This run uses the ASAP7 PDK with modified .lib files. The gates' delay, capacitance and power values were changed, so the results differ from those of the original ASAP7. The other PDK files (.lef, .gds, wire RC) are unchanged.

[config.mk]
export PLATFORM = asap7
export DESIGN_NAME = inst_mem_loader
export DESIGN_NICKNAME = d
export VERILOG_FILES = /design/src/rtl/inst_mem_loader.sv
export SDC_FILE = /design/constraint.sdc
export NUM_CORES = 1
export LEC_CHECK = 0
export ABC_AREA = 1
export BUFFER_PORTS_ARGS = -buffer_cell BUFx2_ASAP7_75t_R
export CELL_PAD_IN_SITES_DETAIL_PLACEMENT = 1
export CELL_PAD_IN_SITES_GLOBAL_PLACEMENT = 1
export CORE_AREA = 0.8 0.8 13.8 14
export CORNER = TC
export DETAILED_ROUTE_END_ITERATION = 10
export DIE_AREA = 0 0 14.6 14.8
export PLACE_DENSITY_LB_ADDON = 0.1
export REMOVE_ABC_BUFFERS = 1
export SLEW_MARGIN = 20
export SYNTH_ARGS = -nofsm -noshare
export SYNTH_HDL_FRONTEND = slang
export SYNTH_SLANG_ARGS = --single-unit
export TC_NLDM_LIB_FILES = /design/modified/asap7sc7p5t_AO_RVT_TT_nldm_211120.lib /design/modified/asap7sc7p5t_INVBUF_RVT_TT_nldm_220122.lib /design/modified/asap7sc7p5t_OA_RVT_TT_nldm_211120.lib /design/modified/asap7sc7p5t_SIMPLE_RVT_TT_nldm_211120.lib /design/modified/asap7sc7p5t_SEQ_RVT_TT_nldm_220123.lib
[constraint.sdc]
# times in ps, capacitances in fF
create_clock -name CLK -period 815 [get_ports CLK]
set_clock_uncertainty 20 [all_clocks]
set_input_delay 163 -clock CLK [delete_from_list [all_inputs] [get_ports CLK]]
set_output_delay 163 -clock CLK [all_outputs]
set_load 1 [all_outputs]
[src/rtl/inst_mem_loader.sv]
// Instruction RAM loader: packs a little-endian byte stream into 32-bit words and
// writes them to consecutive word addresses from 0, holding the CPU in reset meanwhile.
module inst_mem_loader #(
    parameter int N = 32,
    parameter int G = 10
) (
    input  logic           CLK,
    input  logic           RST,
    input  logic           start_i,
    input  logic [G-2:0]   length_i,
    input  logic           byte_valid_i,
    input  logic [7:0]     byte_i,
    output logic           byte_ready_o,
    output logic [N-1:0]   mem_address_o,
    output logic [N-1:0]   mem_data_o,
    output logic           mem_EN_o,
    output logic           mem_ByteMode_o,
    output logic           cpu_hold_o,
    output logic           busy_o,
    output logic           done_o,
    output logic [1:0]     dbg_state_o
);

    localparam int LW  = G - 1;
    localparam int CAP = 2 ** (G - 2);
    localparam logic [LW-1:0] CAP_L = LW'(CAP);
    localparam logic [LW-1:0] ONE_L = LW'(1);

    typedef enum logic [1:0] {
        S_IDLE  = 2'd0,
        S_RECV  = 2'd1,
        S_WRITE = 2'd2,
        S_DONE  = 2'd3
    } state_e;

    state_e          state_q, state_d;
    logic [LW-1:0]   len_q, len_d;
    logic [LW-1:0]   word_cnt_q, word_cnt_d;
    logic [1:0]      byte_cnt_q, byte_cnt_d;
    logic [31:0]     shift_q, shift_d;

    logic [LW-1:0]   clamped_len;
    logic [LW-1:0]   word_inc;
    logic [4:0]      lane_base;

    // Handshake: a byte moves on a rising edge where byte_valid_i && byte_ready_o;
    // the sender must keep byte_i stable while valid is high and ready is low.
    assign clamped_len    = (length_i > CAP_L) ? CAP_L : length_i;
    assign word_inc       = word_cnt_q + ONE_L;
    assign lane_base      = {byte_cnt_q, 3'b000};
    assign mem_ByteMode_o = 1'b0;
    assign dbg_state_o    = state_q;

    always_ff @(posedge CLK or negedge RST) begin
        if (!RST) begin
            state_q    <= S_IDLE;
            len_q      <= '0;
            word_cnt_q <= '0;
            byte_cnt_q <= '0;
            shift_q    <= '0;
        end else begin
            state_q    <= state_d;
            len_q      <= len_d;
            word_cnt_q <= word_cnt_d;
            byte_cnt_q <= byte_cnt_d;
            shift_q    <= shift_d;
        end
    end

    always_comb begin
        state_d       = state_q;
        len_d         = len_q;
        word_cnt_d    = word_cnt_q;
        byte_cnt_d    = byte_cnt_q;
        shift_d       = shift_q;
        byte_ready_o  = 1'b0;
        mem_address_o = '0;
        mem_data_o    = '0;
        mem_EN_o      = 1'b0;
        cpu_hold_o    = 1'b0;
        busy_o        = 1'b0;
        done_o        = 1'b0;

        case (state_q)
            S_IDLE: begin
                if (start_i) begin
                    len_d      = clamped_len;
                    word_cnt_d = '0;
                    byte_cnt_d = '0;
                    shift_d    = '0;
                    state_d    = (clamped_len == '0) ? S_DONE : S_RECV;
                end
            end
            S_RECV: begin
                byte_ready_o = 1'b1;
                cpu_hold_o   = 1'b1;
                busy_o       = 1'b1;
                if (byte_valid_i) begin
                    shift_d[lane_base +: 8] = byte_i;
                    byte_cnt_d              = byte_cnt_q + 2'd1;
                    if (byte_cnt_q == 2'd3) begin
                        state_d = S_WRITE;
                    end
                end
            end
            S_WRITE: begin
                mem_EN_o      = 1'b1;
                mem_address_o = {{(N-LW-2){1'b0}}, word_cnt_q, 2'b00};
                mem_data_o    = shift_q;
                cpu_hold_o    = 1'b1;
                busy_o        = 1'b1;
                word_cnt_d    = word_inc;
                byte_cnt_d    = '0;
                state_d       = (word_inc == len_q) ? S_DONE : S_RECV;
            end
            S_DONE: begin
                done_o  = 1'b1;
                state_d = S_IDLE;
            end
            default: state_d = S_IDLE;
        endcase
    end

endmodule

[asap7_excerpts/config.mk]
# Some lines of asap7/config.mk
# The design's config.mk overrides what is set with ?=.
export DONT_USE_CELLS          = *x1p*_ASAP7* *xp*_ASAP7*
export DONT_USE_CELLS          += SDF* ICG*
export IO_PLACER_H             ?= M4
export IO_PLACER_V             ?= M5
export MIN_ROUTING_LAYER       ?= M2
export MIN_CLK_ROUTING_LAYER   ?= M4
export MAX_ROUTING_LAYER       ?= M7
[asap7_excerpts/tech.lef]
# Some lines of asap7/lef/asap7_tech_1x_201209.lef
LAYER M2
  TYPE ROUTING ;
  DIRECTION HORIZONTAL ;
  WIDTH 0.018 ;
  PITCH 0.045 0.036 ;
END M2
LAYER M3
  TYPE ROUTING ;
  DIRECTION VERTICAL ;
  PITCH 0.036 ;
  WIDTH 0.018 ;
END M3
LAYER M4
  TYPE ROUTING ;
  DIRECTION HORIZONTAL ;
  PITCH 0.048 ;
  WIDTH 0.024 ;
END M4
LAYER M5
  TYPE ROUTING ;
  DIRECTION VERTICAL ;
  PITCH 0.048 ;
  WIDTH 0.024 ;
END M5
LAYER M6
  TYPE ROUTING ;
  DIRECTION HORIZONTAL ;
  PITCH 0.064 ;
  WIDTH 0.032 ;
END M6
LAYER M7
  TYPE ROUTING ;
  DIRECTION VERTICAL ;
  PITCH 0.064 ;
  WIDTH 0.032 ;
  TYPE ROUTING ;
  DIRECTION VERTICAL ;
END M7
# Some lines of asap7/lef/asap7sc7p5t_28_R_1x_220121a.lef
SITE asap7sc7p5t
  CLASS CORE ;
  SIZE 0.054 BY 0.270 ;
END asap7sc7p5t
[asap7_excerpts/setRC.tcl]
# Some lines of asap7/setRC.tcl
# kohm/um and fF/um, for estimates until the routed wires are extracted.
set_layer_rc -layer M2 -resistance 4.62311E-02 -capacitance 1.84542E-01
set_layer_rc -layer M3 -resistance 3.63251E-02 -capacitance 1.53955E-01
set_layer_rc -layer M4 -resistance 2.03083E-02 -capacitance 1.89434E-01
set_layer_rc -layer M5 -resistance 1.93005E-02 -capacitance 1.71593E-01
set_layer_rc -layer M6 -resistance 1.18619E-02 -capacitance 1.76146E-01
set_layer_rc -layer M7 -resistance 1.25311E-02 -capacitance 1.47030E-01
set_wire_rc -signal -resistance 3.23151E-02 -capacitance 1.73323E-01
set_wire_rc -clock -resistance 5.13971E-02 -capacitance 1.44549E-01
[asap7_excerpts/modified/cells.lib]
/* modified .lib: these are not the original PDK's values */
/* Excerpt of the modified library that the flow read. It holds, for a selection of cell families,
   the type with the most instances after synthesis (run 1). It also covers part of the worst setup
   path after synthesis (run 1). Some of that path's arcs have their delay table, with only the
   index points near the path's slews and loads. Further tables are examples, with their first few
   index points only. Units and nominal conditions, the same in each file, are given once. Other
   cells, attributes and tables are omitted. */
/* /design/modified/asap7sc7p5t_AO_RVT_TT_nldm_211120.lib (modified) */
library (asap7sc7p5t_AO_RVT_TT_nldm_211120) {
  delay_model : table_lookup;
  capacitive_load_unit (1,ff);
  leakage_power_unit : "1pW";
  time_unit : "1ps";
  voltage_unit : "1V";
  nom_voltage : 0.7;
  lu_table_template (delay_template_7x7_x1) {
    variable_1 : input_net_transition;
    variable_2 : total_output_net_capacitance;
  }
  cell (AO22x1_ASAP7_75t_R) {
    area : 0.13122;
    leakage_power () {
      value : 86.6432;
    }
    pin (Y) {
      direction : output;
      function : "(A1 * A2) + (B1 * B2)";
      timing () {
        related_pin : "A1";
        timing_sense : positive_unate;
        timing_type : combinational;
        cell_rise (delay_template_7x7_x1) {
          index_1 ("5, 10");
          index_2 ("0.72, 1.44, 2.88");
          values ( \
            "37.002, 43.3208, 54.3564", \
            "39.0865, 45.4006, 56.4362" \
          );
        }
      }
    }
    pin (A1) {
      direction : input;
      capacitance : 0.362087;
    }
    pin (A2) {
      direction : input;
      capacitance : 0.396319;
    }
    pin (B1) {
      direction : input;
      capacitance : 0.385024;
    }
    pin (B2) {
      direction : input;
      capacitance : 0.410739;
    }
  }
}
/* /design/modified/asap7sc7p5t_INVBUF_RVT_TT_nldm_220122.lib (modified) */
library (asap7sc7p5t_INVBUF_RVT_TT_nldm_211120) {
  lu_table_template (delay_template_7x7_x1) {
    variable_1 : input_net_transition;
    variable_2 : total_output_net_capacitance;
  }
  cell (BUFx2_ASAP7_75t_R) {
    area : 0.0729;
    leakage_power () {
      value : 155.526;
    }
    pin (Y) {
      direction : output;
      function : "A";
    }
    pin (A) {
      direction : input;
      capacitance : 0.571679;
    }
  }
  cell (BUFx3_ASAP7_75t_R) {
    area : 0.08748;
    pin (Y) {
      direction : output;
      function : "A";
      timing () {
        related_pin : "A";
        timing_sense : positive_unate;
        timing_type : combinational;
        cell_rise (delay_template_7x7_x1) {
          index_1 ("20, 40");
          index_2 ("5.76, 11.52");
          values ( \
            "40.9807, 52.837", \
            "49.1408, 61.1466" \
          );
        }
      }
    }
    pin (A) {
      direction : input;
      capacitance : 0.673661;
    }
  }
  cell (INVx1_ASAP7_75t_R) {
    area : 0.04374;
    leakage_power () {
      value : 70.5991;
    }
    pin (Y) {
      direction : output;
      function : "!A";
    }
    pin (A) {
      direction : input;
      capacitance : 0.619928;
    }
  }
  cell (INVx2_ASAP7_75t_R) {
    area : 0.05832;
    pin (Y) {
      direction : output;
      function : "!A";
      timing () {
        related_pin : "A";
        timing_sense : negative_unate;
        timing_type : combinational;
        cell_rise (delay_template_7x7_x1) {
          index_1 ("5, 10, 20, 40");
          index_2 ("2.88, 5.76, 11.52");
          values ( \
            "15.8168, 25.5439, 44.6181", \
            "18.7948, 28.4605, 47.6646", \
            "24.8963, 34.9112, 53.9497", \
            "33.7403, 46.7228, 66.5283" \
          );
        }
      }
    }
    pin (A) {
      direction : input;
      capacitance : 1.19281;
    }
  }
}
/* /design/modified/asap7sc7p5t_OA_RVT_TT_nldm_211120.lib (modified) */
library (asap7sc7p5t_OA_RVT_TT_nldm_211120) {
  lu_table_template (delay_template_7x7_x1) {
    variable_1 : input_net_transition;
    variable_2 : total_output_net_capacitance;
  }
  power_lut_template (power_template_7x7_x1) {
    variable_1 : input_transition_time;
    variable_2 : total_output_net_capacitance;
  }
  cell (OAI22x1_ASAP7_75t_R) {
    area : 0.1458;
    leakage_power () {
      value : 154.831;
    }
    pin (Y) {
      direction : output;
      function : "(!A1 * !A2) + (!B1 * !B2)";
      timing () {
        related_pin : "A1";
        timing_sense : negative_unate;
        timing_type : combinational;
        cell_rise (delay_template_7x7_x1) {
          index_1 ("5, 10");
          index_2 ("0.72, 1.44, 2.88");
          values ( \
            "11.4598, 14.7404, 21.1458", \
            "12.8423, 16.1326, 22.5904" \
          );
        }
      }
      internal_power () {
        related_pin : "B2";
        when : "(!A1 * A2 * !B1)";
        rise_power (power_template_7x7_x1) {
          index_1 ("5, 10");
          index_2 ("0.72, 1.44, 2.88");
          values ( \
            "0.28716, 0.287787, 0.288952", \
            "0.282614, 0.282724, 0.285856" \
          );
        }
      }
    }
    pin (A1) {
      direction : input;
      capacitance : 1.12378;
    }
    pin (A2) {
      direction : input;
      capacitance : 1.26861;
    }
    pin (B1) {
      direction : input;
      capacitance : 1.02769;
    }
    pin (B2) {
      direction : input;
      capacitance : 1.17788;
    }
  }
}
/* /design/modified/asap7sc7p5t_SIMPLE_RVT_TT_nldm_211120.lib (modified) */
library (asap7sc7p5t_SIMPLE_RVT_TT_nldm_211120) {
  lu_table_template (delay_template_7x7_x1) {
    variable_1 : input_net_transition;
    variable_2 : total_output_net_capacitance;
  }
  power_lut_template (power_template_7x7_x1) {
    variable_1 : input_transition_time;
    variable_2 : total_output_net_capacitance;
  }
  cell (AND2x4_ASAP7_75t_R) {
    area : 0.1458;
    pin (Y) {
      direction : output;
      function : "(A * B)";
      timing () {
        related_pin : "A";
        timing_sense : positive_unate;
        timing_type : combinational;
        cell_fall (delay_template_7x7_x1) {
          index_1 ("20, 40");
          index_2 ("2.88, 5.76");
          values ( \
            "27.9668, 31.476", \
            "35.5335, 39.0401" \
          );
        }
      }
    }
    pin (A) {
      direction : input;
      capacitance : 0.7978;
    }
    pin (B) {
      direction : input;
      capacitance : 0.769405;
    }
  }
  cell (AND3x1_ASAP7_75t_R) {
    area : 0.08748;
    leakage_power () {
      value : 158.193;
    }
    pin (Y) {
      direction : output;
      function : "(A * B * C)";
    }
    pin (A) {
      direction : input;
      capacitance : 0.460009;
    }
    pin (B) {
      direction : input;
      capacitance : 0.431352;
    }
    pin (C) {
      direction : input;
      capacitance : 0.430786;
    }
  }
  cell (NAND2x1_ASAP7_75t_R) {
    area : 0.08748;
    leakage_power () {
      value : 103.096;
    }
    pin (Y) {
      direction : output;
      function : "(!A) + (!B)";
      timing () {
        related_pin : "B";
        timing_sense : negative_unate;
        timing_type : combinational;
        cell_fall (delay_template_7x7_x1) {
          index_1 ("40, 80");
          index_2 ("1.44, 2.88");
          values ( \
            "17.9132, 24.5571", \
            "22.6712, 31.8216" \
          );
        }
      }
    }
    pin (A) {
      direction : input;
      capacitance : 1.0892;
    }
    pin (B) {
      direction : input;
      capacitance : 1.08936;
    }
  }
  cell (NOR2x1_ASAP7_75t_R) {
    area : 0.08748;
    leakage_power () {
      value : 64.009;
    }
    pin (Y) {
      direction : output;
      function : "(!A * !B)";
      timing () {
        related_pin : "A";
        timing_sense : negative_unate;
        timing_type : combinational;
        cell_rise (delay_template_7x7_x1) {
          index_1 ("5, 10");
          index_2 ("0.72, 1.44, 2.88");
          values ( \
            "15.8584, 20.6524, 30.0966", \
            "18.4276, 23.2594, 32.7527" \
          );
        }
      }
      internal_power () {
        related_pin : "B";
        rise_power (power_template_7x7_x1) {
          index_1 ("5, 10, 20");
          index_2 ("0.72, 1.44, 2.88");
          values ( \
            "0.307909, 0.313944, 0.31828", \
            "0.298148, 0.307433, 0.310009", \
            "0.291445, 0.296393, 0.30189" \
          );
        }
      }
    }
    pin (A) {
      direction : input;
      capacitance : 0.821115;
    }
    pin (B) {
      direction : input;
      capacitance : 0.834088;
    }
  }
  cell (OR4x1_ASAP7_75t_R) {
    area : 0.10206;
    leakage_power () {
      value : 138.57;
    }
    pin (Y) {
      direction : output;
      function : "(A) + (B) + (C) + (D)";
      timing () {
        related_pin : "A";
        timing_sense : positive_unate;
        timing_type : combinational;
        cell_rise (delay_template_7x7_x1) {
          index_1 ("5, 10, 20");
          index_2 ("0.72, 1.44");
          values ( \
            "17.9503, 22.0277", \
            "20.2046, 24.2627", \
            "24.0814, 28.1419" \
          );
        }
      }
    }
    pin (A) {
      direction : input;
      capacitance : 0.506749;
    }
    pin (B) {
      direction : input;
      capacitance : 0.469077;
    }
    pin (C) {
      direction : input;
      capacitance : 0.46561;
    }
    pin (D) {
      direction : input;
      capacitance : 0.482147;
    }
  }
  cell (TIEHIx1_ASAP7_75t_R) {
    area : 0.04374;
    leakage_power () {
      value : 1.32402;
    }
    pin (H) {
      direction : output;
      function : "1";
    }
  }
  cell (XOR2x2_ASAP7_75t_R) {
    area : 0.16038;
    leakage_power () {
      value : 177.078;
    }
    pin (Y) {
      direction : output;
      function : "(A * !B) + (!A * B)";
      timing () {
        related_pin : "A";
        timing_sense : positive_unate;
        timing_type : combinational;
        when : "!B";
        cell_rise (delay_template_7x7_x1) {
          index_1 ("5, 10, 20");
          index_2 ("1.44, 2.88");
          values ( \
            "25.3091, 29.6014", \
            "26.6344, 30.9238", \
            "29.092, 33.3613" \
          );
        }
      }
    }
    pin (A) {
      direction : input;
      capacitance : 0.810337;
    }
    pin (B) {
      direction : input;
      capacitance : 0.855387;
    }
  }
}
/* /design/modified/asap7sc7p5t_SEQ_RVT_TT_nldm_220123.lib (modified) */
library (asap7sc7p5t_SEQ_RVT_TT_nldm_220123) {
  lu_table_template (delay_template_7x7) {
    variable_1 : input_net_transition;
    variable_2 : total_output_net_capacitance;
  }
  power_lut_template (passive_power_template_7x1) {
    variable_1 : input_transition_time;
  }
  cell (DFFASRHQNx1_ASAP7_75t_R) {
    area : 0.37908;
    leakage_power () {
      value : 383.778;
    }
    pin (QN) {
      direction : output;
      function : "IQN";
      timing () {
        related_pin : "CLK";
        timing_sense : non_unate;
        timing_type : rising_edge;
        cell_fall (delay_template_7x7) {
          index_1 ("5, 10");
          index_2 ("1.44, 2.88, 5.76, 11.52");
          values ( \
            "92.4315, 106.874, 128.226, 162.593", \
            "95.1741, 109.623, 130.975, 165.35" \
          );
        }
      }
    }
    pin (CLK) {
      direction : input;
      capacitance : 0.421238;
      internal_power () {
        when : "(!D * !RESETN * !SETN * !QN)";
        rise_power (passive_power_template_7x1) {
          index_1 ("5, 10, 20");
          values ( \
            "0.272354, 0.26939, 0.264413" \
          );
        }
      }
    }
    pin (D) {
      direction : input;
      capacitance : 0.511128;
    }
    pin (RESETN) {
      direction : input;
      capacitance : 0.673209;
    }
    pin (SETN) {
      direction : input;
      capacitance : 0.9823;
    }
    ff (IQN,IQNN) {
      clear : "!SETN";
      clocked_on : "CLK";
      next_state : "!D";
      preset : "!RESETN";
    }
  }
}
Results with the modified .lib:
; ---- Word level (Yosys, flattened, before mapping)
; Index checks and enable logic that the tools add are counted.
[classes]
n_addsub = 3
order_cmp = 1
eq_ne = 8
n_shift = 2
n_mux = 22
reduce_logical = 11
[ops]
columns = operator, count
row1 = $mux 32, 3
row2 = $pmux 32 s2, 1
row3 = $bwmux 32, 1
row4 = $shift 8x7->32 const A, 1
row5 = $shiftx 8x7->32, 1
row6 = $mux 9, 2
row7 = $pmux 9 s2, 1
row8 = $mux 2, 7
row9 = $mux 11, 1
row10 = $add 9x1->9 const B, 1
row11 = $eq 9x9->1, 1
row12 = $gt 9x9->1 const B, 1
row13 = $logic_not 9->1, 1
row14 = $reduce_and 3->1, 3
row15 = $pmux 2 s4, 1
row16 = $neg 5->7, 1
row17 = $eq 2x2->1 const B, 3
row18 = $ne 2x2->1 const B, 3
row19 = $pmux 2 s3, 1
row20 = $mux 1, 4
row21 = $reduce_and 2->1, 2
row22 = $reduce_bool 2->1, 2
row23 = $reduce_bool 3->1, 1
row24 = $add 2x1->2 const B, 1
row25 = 3 further kinds, 3
[totals]
regBits = 54
input_bits = 21
word_cells = 52

; ---- Longest topological paths before layout
; Gate-level depths: netlist (run 1).
[logic_depth]
depth_word = 6
mapped_depth = 11

; ---- Worst setup path before layout (run 1)
; No wires, ideal clock.
[synth_timing]
path_kind = register to output
from = register state_q[0] (netlist: dbg_state_o[0])
to = output port cpu_hold_o
arrival_time_ps = 354.3
setup_slack_ps = 277.7
path_stages_with_launch = 8
cell_sequence = DFFASRHQNx1 -> BUFx6f -> AND2x4 -> BUFx12f -> INVx2 -> BUFx3 -> NAND2x1 -> BUFx2
[synth_between]
elab_chain_len = 3
[synth_lines]
columns = element, line_no
row1 = from (decl), 36  ; state_e state_q, state_d;
row2 = from (signal assigned), 62  ; state_q <= state_d;
row3 = $eq 2x1->1 or $eq 2x2->1 (tied branches), n/a
row4 = $reduce_or 2->1 (no source line) (*), n/a
row5 = $mux 1 (*), n/a
row6 = to (decl), 18  ; output logic cpu_hold_o,
; Mark *: on every way between the ends. The rest lies on a longest branch, timed or not.

; ---- Final worst setup path (run 1)
[layout_timing]
from = register state_q[1] (netlist: dbg_state_o[1])
to = output port mem_data_o[20]
[layout_between]
elab_chain_len = 2
[layout_lines]
columns = element, line_no
row1 = $eq 2x2->1, 84  ; case (state_q)
row2 = $mux 32, 84
row3 = to (decl), 15  ; output logic [N-1:0] mem_data_o,
; Every way passes these cells.

; ---- Cells and area after synthesis (run 1), for the excerpt's cell types
[synth_cells_by_type]
columns = cell_type, count, area_um2
row1 = DFFASRHQNx1, 54, 20.470
row2 = NOR2x1, 39, 3.412
row3 = BUFx2, 35, 2.552
row4 = OAI22x1, 32, 4.666
row5 = INVx1, 31, 1.356
row6 = NAND2x1, 30, 2.624
row7 = AND3x1, 15, 1.312
row8 = AO22x1, 8, 1.050
row9 = XOR2x2, 5, 0.802
row10 = INVx2, 4, 0.233
row11 = AND2x4, 3, 0.437
row12 = BUFx3, 3, 0.262
row13 = OR4x1, 2, 0.204
row14 = TIEHIx1, 1, 0.044
row15 = types not in the excerpt (22), 76, 10.016
row16 = all cells, 338, 49.441

; ---- Cell delays on the worst setup path before layout (run 1)
; No wires, ideal clock.
[synth_path_start]
path_kind = register to output
launch_clock_arrival_ps = 0.0
[synth_path_arcs]
columns = cell_type, pins, edges, input_slew_ps, fanout, load_fF, arc_delay_ps
row1 = DFFASRHQNx1, CLK -> QN, rise -> fall, 0.0, 2, 3.62, 109.6
row2 = BUFx6f, A -> Y, fall -> fall, 68.2, 10, 5.78, 54.1
row3 = AND2x4, A -> Y, fall -> fall, 20.6, 1, 2.51, 27.8
row4 = BUFx12f, A -> Y, fall -> fall, 10.5, 9, 5.45, 27.6
row5 = INVx2, A -> Y, fall -> rise, 12.7, 6, 4.52, 26.0
row6 = BUFx3, A -> Y, rise -> rise, 37.3, 10, 8.59, 53.9
row7 = NAND2x1, B -> Y, rise -> fall, 45.0, 2, 1.57, 19.1
row8 = BUFx2, A -> Y, fall -> fall, 22.6, 1, 1.00, 36.1
[synth_path_end]
arrival_time_ps = 354.3
t_required_ps = 632.0
setup_slack_ps = 277.7

Results with the modified .lib:
==> impl_results.md, run 1 <==
- M2 WL: 480 µm
- Status: complete, no violations
- Placed Area: 55.5 µm²
- Syn Area/Cell: 0.146 µm²
- Vert. Die Dim: 14.8 µm
- Final hold violation count: 0
- Slowest stage delay, CP: 100 ps
- IO Port Bufs: 68
- Kind of critical path: reg -> out
- DRT Wirelength: 1070 µm
- Clk Latency, worst-skew pair: 96 ps
- TritonCTS clock tree: built
- CTS sink cnt: 54
- Worst hold path type: in -> async
- Remaining global-route overflow: 0
- Cts repair resizes: 0
- Pre-antenna DRT Iters: 2
- Residual DRC count: 0
- Placer Congestion: 0.550
- Number of DRC markers in iteration 0: 55
- Crit-path slowest cell: DFFASRHQNx1
- TNS Setup: 0 ps
- First-pass GRT wire length: 1630 µm
- Reg2Reg Setup Slack: 303 ps
- Die W: 14.6 µm
- Total CTS buffers: 5
- Syn. warnings: 1
- Clk root buf: BUFx4
- Fin crit period: 741 ps
- Final slew viol count: 0
- Main combinational cell family by area after synthesis: simple AND/OR/NAND/NOR gates
- Critical path, cell by cell: BUFx3, INVx4, AND2x4, INVx2, BUFx3, NOR2x1, BUFx2
- Largest net degree at the start of global routing: 55
- Detailed placement HPWL: 809 µm
- Cell Area, Synth: 49.4 µm²
- Setup Viol. Count Final: 0
- Worst setup EP type: primary output
- Leak: 42.0 nW
- XOR/XNOR Fraction of Synth Area: 0.0265
- Core footprint: 168 µm²
- Compound-cell area share of the yosys netlist: 0.185
- Yosys top cell area share: 0.414
- Gate Count Post-Synth: 338
- Most common cell after layout, fill and taps aside: BUFx2
- Number of global-route vias before repair: 3164
- Simple-gate share of the synthesized area: 0.227
- Ranking of synthesized cells by area: DFFASRHQNx1, OAI22x1, NOR2x1, NAND2x1, BUFx2
- Die footprint: 216 µm²
- Mean routed wirelength per cell: 1.96 µm
- Critical Path Start Type: flip-flop
- Area Growth Syn to Fin: 15.5%
- M3 Wirelength: 464 µm
- Final period utilization: 0.909
- Max frequency: 1.35 GHz
- Crit path top cell by count: BUFx3
- Critical R2R Launch: dbg_state_o[0]
- Cell variety after synth: 36
- Worst EP arrival: 558 ps
- Critical R2R Capture: shift_q[31]
- Sequential share of the synthesized area: 0.414
- Share of layout cells above drive strength 1: 0.277
- Nets@finish: 468
- Vias per cell: 5.87
- # IOs: 93
- Area leader, netlist: DFFASRHQNx1
- Reg clk slew, reported paths: 46 ps
- Detail Route Antenna Nets: 0
- Number of setup buffers added after CTS: 0
- Worst slew pin tran: 177 ps
- CTS max path bufs: 2
- Worst VDD drop: 0.00131 V
- Most frequent cells in the layout: BUFx2, DFFASRHQNx1, TIEHIx1, NOR2x1, OAI22x1
- All-layer global routing usage: 0.0617
- Vias: 3194
- Post-synthesis register bit count: 54
- Relative slew slack: 0.447
- Power per cell area: 5860 nW/µm²
- ANT cells: 0
- RSZ-0062 raised after global routing: no
- Crit-path max FO: 24
- R2R depth: 9
- Cts hold-fix bufs: 0
- # rows: 48
- Area share of fa/ha/maj cells after synthesis: 0
- Req. time, crit path: 632 ps
- Initial cell density of the core: 0.294
- Max-cap violations: 0
- H-tree levels: 2
- M4 wire len: 74 µm
- Finished Cell Area: 57.1 µm²
power by group:
group          switching (W)  total [W]  internal [W]
Combinational       0.000102   0.000160     0.0000579
Clock              0.0000258  0.0000404     0.0000146
Sequential         0.0000287   0.000134      0.000105
Total               0.000157   0.000335      0.000178
cell families after synthesis:
logic type | count (synthesis)
AOI/OAI and AO/OA | 70
DFF | 54
xor gates and xnor gates | 8
and+or+nand+nor | 115
buffers and inverters | 89
other | 2
through the flow:
step	utilization	hold slack, ps	setup WS [ps]	power, W	instances
after global routing	0.340	48.8	43.3	0.000352	544
after detailed placement	0.331	69.7	129	0.000297	531
after CTS	0.336	61.2	7.14	0.000336	539
after floorplan	-	66.0	234	0.000261	364
final	0.340	52.9	74.0	0.000335	544
after global placement	0.331	69.0	139	0.000296	531
routing by layer:
layer / track usage / vias to the layer above / share of wire
M7: 0 / - / 0
M6: 0 / 0 / 0
M5: 0.0203 / 0 / 0.043
M4: 0.0246 / 50 / 0.069
M3: 0.112 / 138 / 0.44
M2: 0.147 / 1789 / 0.45
M1: - / 1217 / -
flip-flops by register name, summed over array words and instances (netlist names):
name / count
len_q: 9
dbg_state_o: 2
byte_cnt_q: 2
word_cnt_q: 9
shift_q: 32
synthesized netlist by cell type:
library cell,number
NAND3x2,1
NAND3x1,6
OA31x2,1
AND2x2,10
TIEHIx1,1
XOR2x2,5
BUFx12f,6
OR3x1,2
AO32x1,7
NAND2x2,1
AOI21x1,1
BUFx6f,6
NOR2x2,3
DFFASRHQNx1,54
BUFx2,35
OAI21x1,11
NOR3x1,1
INVx2,4
AND4x1,2
OA21x2,6
OR4x1,2
NOR2x1,39
OA211x2,1
INVx3,1
XNOR2x2,1
OAI22x1,32
INVx4,3
INVx1,31
AO22x1,8
BUFx3,3
XOR2x1,2
AO21x1,3
AND2x4,3
NAND2x1,30
TIELOx1,1
AND3x1,15
critical path: cells and delay by family, from the launching register on:
kind / cells / cell delay [ps]
buf+inv: 5 / 270
flops: 1 / 100
simple gates: 2 / 78
final cells by class:
class | instances | area, µm²
Fill cell | 1006 | 111
Multi-Input combinational cell | 193 | 21.7
Sequential cell | 54 | 20.5
Timing Repair Buffer | 76 | 5.95
Tie cell | 78 | 3.41
Tap cell | 96 | 2.80
Inverter | 39 | 1.92
Clock buffer | 6 | 0.685
Clock inverter | 2 | 0.190
worst max-delay path by stage:
stage                   start              to  slack (ps)
6_report       dbg_state_o[1]  mem_data_o[20]          74
5_1_grt        dbg_state_o[1]   mem_data_o[4]          43
4_1_cts        dbg_state_o[1]  mem_data_o[17]           7
3_5_place_dp   dbg_state_o[1]  mem_data_o[17]         129
3_3_place_gp   dbg_state_o[1]  mem_data_o[12]         139
2_1_floorplan  dbg_state_o[1]   mem_data_o[0]         234
Power figures use the tool's default switching activity.
==> run 2: changes to the inputs <==
--- a/config.mk
+++ b/config.mk
@@ -6,13 +6,13 @@
 export NUM_CORES = 1
 export LEC_CHECK = 0
 export ABC_AREA = 1
-export BUFFER_PORTS_ARGS = -buffer_cell BUFx2_ASAP7_75t_R
 export CELL_PAD_IN_SITES_DETAIL_PLACEMENT = 1
 export CELL_PAD_IN_SITES_GLOBAL_PLACEMENT = 1
 export CORE_AREA = 0.8 0.8 13.8 14
 export CORNER = TC
 export DETAILED_ROUTE_END_ITERATION = 10
 export DIE_AREA = 0 0 14.6 14.8
+export DONT_BUFFER_PORTS = 1
 export PLACE_DENSITY_LB_ADDON = 0.1
 export REMOVE_ABC_BUFFERS = 1
 export SLEW_MARGIN = 20
Results with the modified .lib:
==> run 2 against run 1 <==
  * Sequential power barely moved
  * Via count decreased by 7.8%
  * Critical path type unchanged
  * Die area is the same
  * Core utilization shrank 3.0 points
  * Clock-buffer cell count stayed put
  * Sequential share of layout area increased by 3.5 points
  * Total power fell by 0.71%
  * Highest routed layer unchanged
  * Maximum frequency shrank 2.2%
  * Setup slack worse by 17 ps
  * Largest cell class unchanged
==> impl_results.md, run 2 (synthesis results as in run 1) <==
- TNS Setup: 0 ps
- RSZ-0062 raised after global routing: no
- Largest register FFs: 32
- Biggest regs: shift_q (32), len_q (9), word_cnt_q (9)
- CTS max path bufs: 2
- Vert. Die Dim: 14.8 µm
- ANT cells: 0
- Detailed placement HPWL: 821 µm
- # IOs: 93
- Kind of critical path: reg -> out
- Number of setup buffers added after CTS: 0
- Residual DRC count: 0
- Number of global-route vias before repair: 2905
- Cts hold-fix bufs: 1
- TritonCTS clock tree: built
- Remaining global-route overflow: 0
- Share of layout cells above drive strength 1: 0.138
- CP top delay family: buffers and inverters
- Number of DRC markers in iteration 0: 39
- Total CTS buffers: 5
- Nets@finish: 396
- Die footprint: 216 µm²
- Critical Path Start Type: flip-flop
- Biggest register: shift_q
- Crit-path max FO: 15
- Clk Latency, worst-skew pair: 97 ps
- Vias: 2945
- Die W: 14.6 µm
- All-layer global routing usage: 0.0628
- M3 Wirelength: 438 µm
- IO Port Bufs: 0
- Max-cap violations: 0
- Fillers: 918
- Most frequent cells in the layout: DFFASRHQNx1, TIEHIx1, NOR2x1, OAI22x1, INVx1
- Final period utilization: 0.930
- Pre-antenna DRT Iters: 4
- # rows: 48
- Buf/Inv on CP: 4
- Area Growth Syn to Fin: 5.28%
- Mean routed wirelength per cell: 2.26 µm
- Status: complete, no violations
- Worst slew pin tran: 173 ps
- Slowest stage delay, CP: 169 ps
- Initial cell density of the core: 0.294
- Core footprint: 168 µm²
- First-pass GRT wire length: 1640 µm
- Worst VDD drop: 0.00141 V
- DRT Wirelength: 1070 µm
- Critical path, cell by cell: INVx4, AND2x4, INVx2, BUFx10, BUFx6f, NOR2x1
- Placer Congestion: 0.554
- Req. time, crit path: 632 ps
- Worst hold path type: in -> reg
- Final hold violation count: 0
- Worst EP arrival: 575 ps
- Vias per cell: 6.24
- CTS sink cnt: 54
- Reg clk slew, reported paths: 47 ps
- Leak: 33.9 nW
- Final slew viol count: 0
- M2 WL: 461 µm
- Relative slew slack: 0.460
- Max frequency: 1.32 GHz
- H-tree levels: 2
- Power per cell area: 6390 nW/µm²
- Finished Cell Area: 52.1 µm²
- Worst setup EP type: primary output
- Crit-path slowest cell: DFFASRHQNx1
- Detail Route Antenna Nets: 0
- M4 wire len: 108 µm
- Largest net degree at the start of global routing: 55
- Placed Area: 50.7 µm²
- Clk root buf: BUFx4
- Setup Viol. Count Final: 0
- Fin crit period: 758 ps
==> run 2: where the power goes <==
part           leakage (nW)  switching (W)  internal (W)
sequential             10.8      0.0000305      0.000105
clock                  1.81      0.0000270     0.0000215
combinational          21.3      0.0000968     0.0000512
total                  33.9       0.000154      0.000178
==> run 2: worst paths after layout <==
kind                                     start             end  slack (ps)  cells after the start
worst max-delay path            dbg_state_o[1]  mem_data_o[27]          57                      6
worst min-delay path                 byte_i[1]     shift_q[25]          30                      2
worst max register to register  dbg_state_o[0]     shift_q[31]         294                      9
worst min register to register     shift_q[21]     shift_q[21]          67                      1
max in group asynchronous                  RST   word_cnt_q[4]         696                      1
min in group asynchronous                  RST     shift_q[31]          35                      1
==> run 2: area by class of cell <==
type                       instances  area (µm²)  area share
inverter                          39        1.92      0.0370
timing repair buffer               4       0.612      0.0118
multi-input combinational        193        21.7       0.417
tie                               78        3.41      0.0655
tap                               96        2.80      0.0538
sequential                        54        20.5       0.393
clock buffer                       6       0.948      0.0182
clock inverter                     2       0.190     0.00364
==> run 2: layer usage <==
metal  global-route usage  up-vias  part of all wire
M6                      0        0                 0
M2                  0.146     1669              0.43
M7                      0        -                 0
M1                      -     1074                 -
M4                 0.0328       49              0.10
M5                 0.0244        0             0.053
M3                  0.107      153              0.41
==> run 2: metrics by stage <==
step	setup slack, ps	hold WS [ps]	cells	util	total power, W
after floorplan	234	66.0	364	-	0.000261
after global placement	172	68.9	461	0.300	0.000285
after detailed placement	173	69.7	463	0.302	0.000288
after CTS	48.2	24.1	472	0.310	0.000338
after global routing	24.0	20.9	472	0.310	0.000350
final	57.3	30.0	472	0.310	0.000333
==> run 2: worst reg2reg max path, stage delays in order, from the launching register on <==
cell	delay [ps]
DFFASRHQNx1	110
BUFx3	67
INVx4	33
AND2x4	45
INVx4	26
OAI21x1	30
INVx3	21
NAND2x1	16
OR3x1	94
OAI22x1	31
==> run 3: changes to the inputs <==
==> constraint.sdc (replaced) <==
# times in ps, capacitances in fF
create_clock -name CLK -period 690 [get_ports CLK]
set_clock_uncertainty 20 [all_clocks]
set_input_delay 138 -clock CLK [delete_from_list [all_inputs] [get_ports CLK]]
set_output_delay 138 -clock CLK [all_outputs]
set_load 1 [all_outputs]
Results with the modified .lib:
==> run 3 against run 2 <==
  * Critical path depth is 1 lower
  * Critical endpoint is now mem_data_o[13]
  * Core utilization is 0.24 points higher
  * First-iteration DRC count fell by 10%
  * Cell count increased by 1.9%
==> impl_results.md, run 3 (synthesis results as in run 1) <==
- Status: complete, no violations
- Die footprint: 216 µm²
- Fin crit period: 634 ps
- Placer Congestion: 0.545
- Detailed placement HPWL: 803 µm
- Crit-path max FO: 18
- Worst EP arrival: 476 ps
- Largest net degree at the start of global routing: 55
- All-layer global routing usage: 0.0624
- TNS Setup: 0 ps
- Final period utilization: 0.918
- Clk root buf: BUFx4
- Max-cap violations: 0
- RSZ-0062 raised after global routing: no
- CTS max path bufs: 2
- Core footprint: 168 µm²
- Critical Path Start Type: flip-flop
- Mean routed wirelength per cell: 2.21 µm
- Reg clk slew, reported paths: 47 ps
- Total CTS buffers: 5
- Vert. Die Dim: 14.8 µm
- TritonCTS clock tree: built
- Initial cell density of the core: 0.294
- Min Hold Slack: 9.71 ps
- Final slew viol count: 0
- Largest register FFs: 32
- Die W: 14.6 µm
- Number of global-route vias before repair: 2839
- Residual DRC count: 0
- Leak: 33.5 nW
- Biggest register: shift_q
- Worst setup EP type: primary output
- Max frequency: 1.58 GHz
- Vias per cell: 6.19
- Layout Utilization: 0.312
- Final hold violation count: 0
- Power per cell area: 7270 nW/µm²
- Pre-antenna DRT Iters: 4
- Req. time, crit path: 532 ps
- Worst VDD drop: 0.00179 V
- Kind of critical path: reg -> out
- Slowest stage delay, CP: 130 ps
- Vias: 2976
- Placed Cells: 463
- # rows: 48
- Crit-path slowest cell: DFFASRHQNx1
- Critical path, cell by cell: INVx4, AND2x4, INVx2, BUFx6f, NOR2x1
- Setup Viol. Count Final: 0
- Most frequent cells in the layout: DFFASRHQNx1, TIEHIx1, NOR2x1, OAI22x1, INVx1
- Share of layout cells above drive strength 1: 0.158
- Worst slew pin tran: 179 ps
- CTS sink cnt: 54
- Buf/Inv on CP: 3
- Detail Route Antenna Nets: 0
- H-tree levels: 2
- Final cell count without fillers: 481
- Number of DRC markers in iteration 0: 35
- Area Growth Syn to Fin: 6.10%
- Worst hold path type: in -> async
- DRT Wirelength: 1070 µm
- Remaining global-route overflow: 0
- Relative slew slack: 0.441
- Biggest regs: shift_q (32), len_q (9), word_cnt_q (9)
- Clk Latency, worst-skew pair: 96 ps
- ANT cells: 0
- CP top delay family: buffers and inverters
- IO Port Bufs: 0
- First-pass GRT wire length: 1640 µm
- Nets@finish: 405
- # IOs: 93
-- run 3: cell count changes in the layout (fill, tap and decap cells not counted), sizes merged --
cell / change
CKINVDC: +1
BUF: +8
-- run 3: worst paths after layout --
check | slack (ps) | startpoint | cells past startpoint | to
setup / recovery | 56 | dbg_state_o[1] | 5 | mem_data_o[13]
hold reg to reg | 67 | shift_q[20] | 1 | shift_q[20]
max in group asynchronous | 589 | RST | 1 | word_cnt_q[5]
setup reg to reg | 169 | dbg_state_o[0] | 9 | shift_q[31]
min in group CLK | 15 | length_i[0] | 1 | len_q[0]
hold / removal | 10 | RST | 1 | shift_q[24]
-- run 3: through the flow --
stage / cell area, µm² / setup slack [ps] / total power (W)
floorplan: 47.5 / 134 / 0.000308
CTS: 51.9 / 50.6 / 0.000386
global route: 52.5 / 33.7 / 0.000402
global placement: 50.6 / 127 / 0.000338
finish: 52.5 / 56.5 / 0.000382
detailed placement: 50.6 / 120 / 0.000339
-- run 3: routing by layer --
layer	part of all wire	vias up	wire length, µm	track usage
M2	0.42	1682	449	0.147
M1	-	1090	-	-
M6	0	0	0	0
M3	0.43	155	463	0.109
M7	0	-	0	0
M5	0.043	0	46	0.0213
M4	0.10	49	107	0.0315
-- run 3: timing repair --
action | in CTS | in global routing
setup buffers | 1 | 0
setup endpoints to repair | 7 | 0
hold endpoints to repair | 54 | 8
hold buffers | 1 | 8
-- run 3: power breakdown --
part | switching (W) | leakage [nW] | internal (W)
logic | 0.000116 | 21.6 | 0.0000606
registers | 0.0000347 | 10.8 | 0.000125
clock network | 0.0000317 | 1.12 | 0.0000139
total | 0.000182 | 33.5 | 0.000199
-- run 3: worst register-to-register path, stage by stage (launching register included) --
cell and delay (ps):
DFFASRHQNx1 114, BUFx3 69, INVx4 35, AND2x4 46
INVx4 25, OAI21x1 29, INVx3 21, NAND2x1 17
OR3x1 87, OAI22x1 30
-- run 3: final cells by class --
class	count	area, µm²
clock inverter	3	0.481
clock buffer	5	0.510
fill	906	116
sequential	54	20.5
tie	78	3.41
timing repair buffer	13	1.17
multi-input combinational	193	21.7
tap	96	2.80
inverter	39	1.92
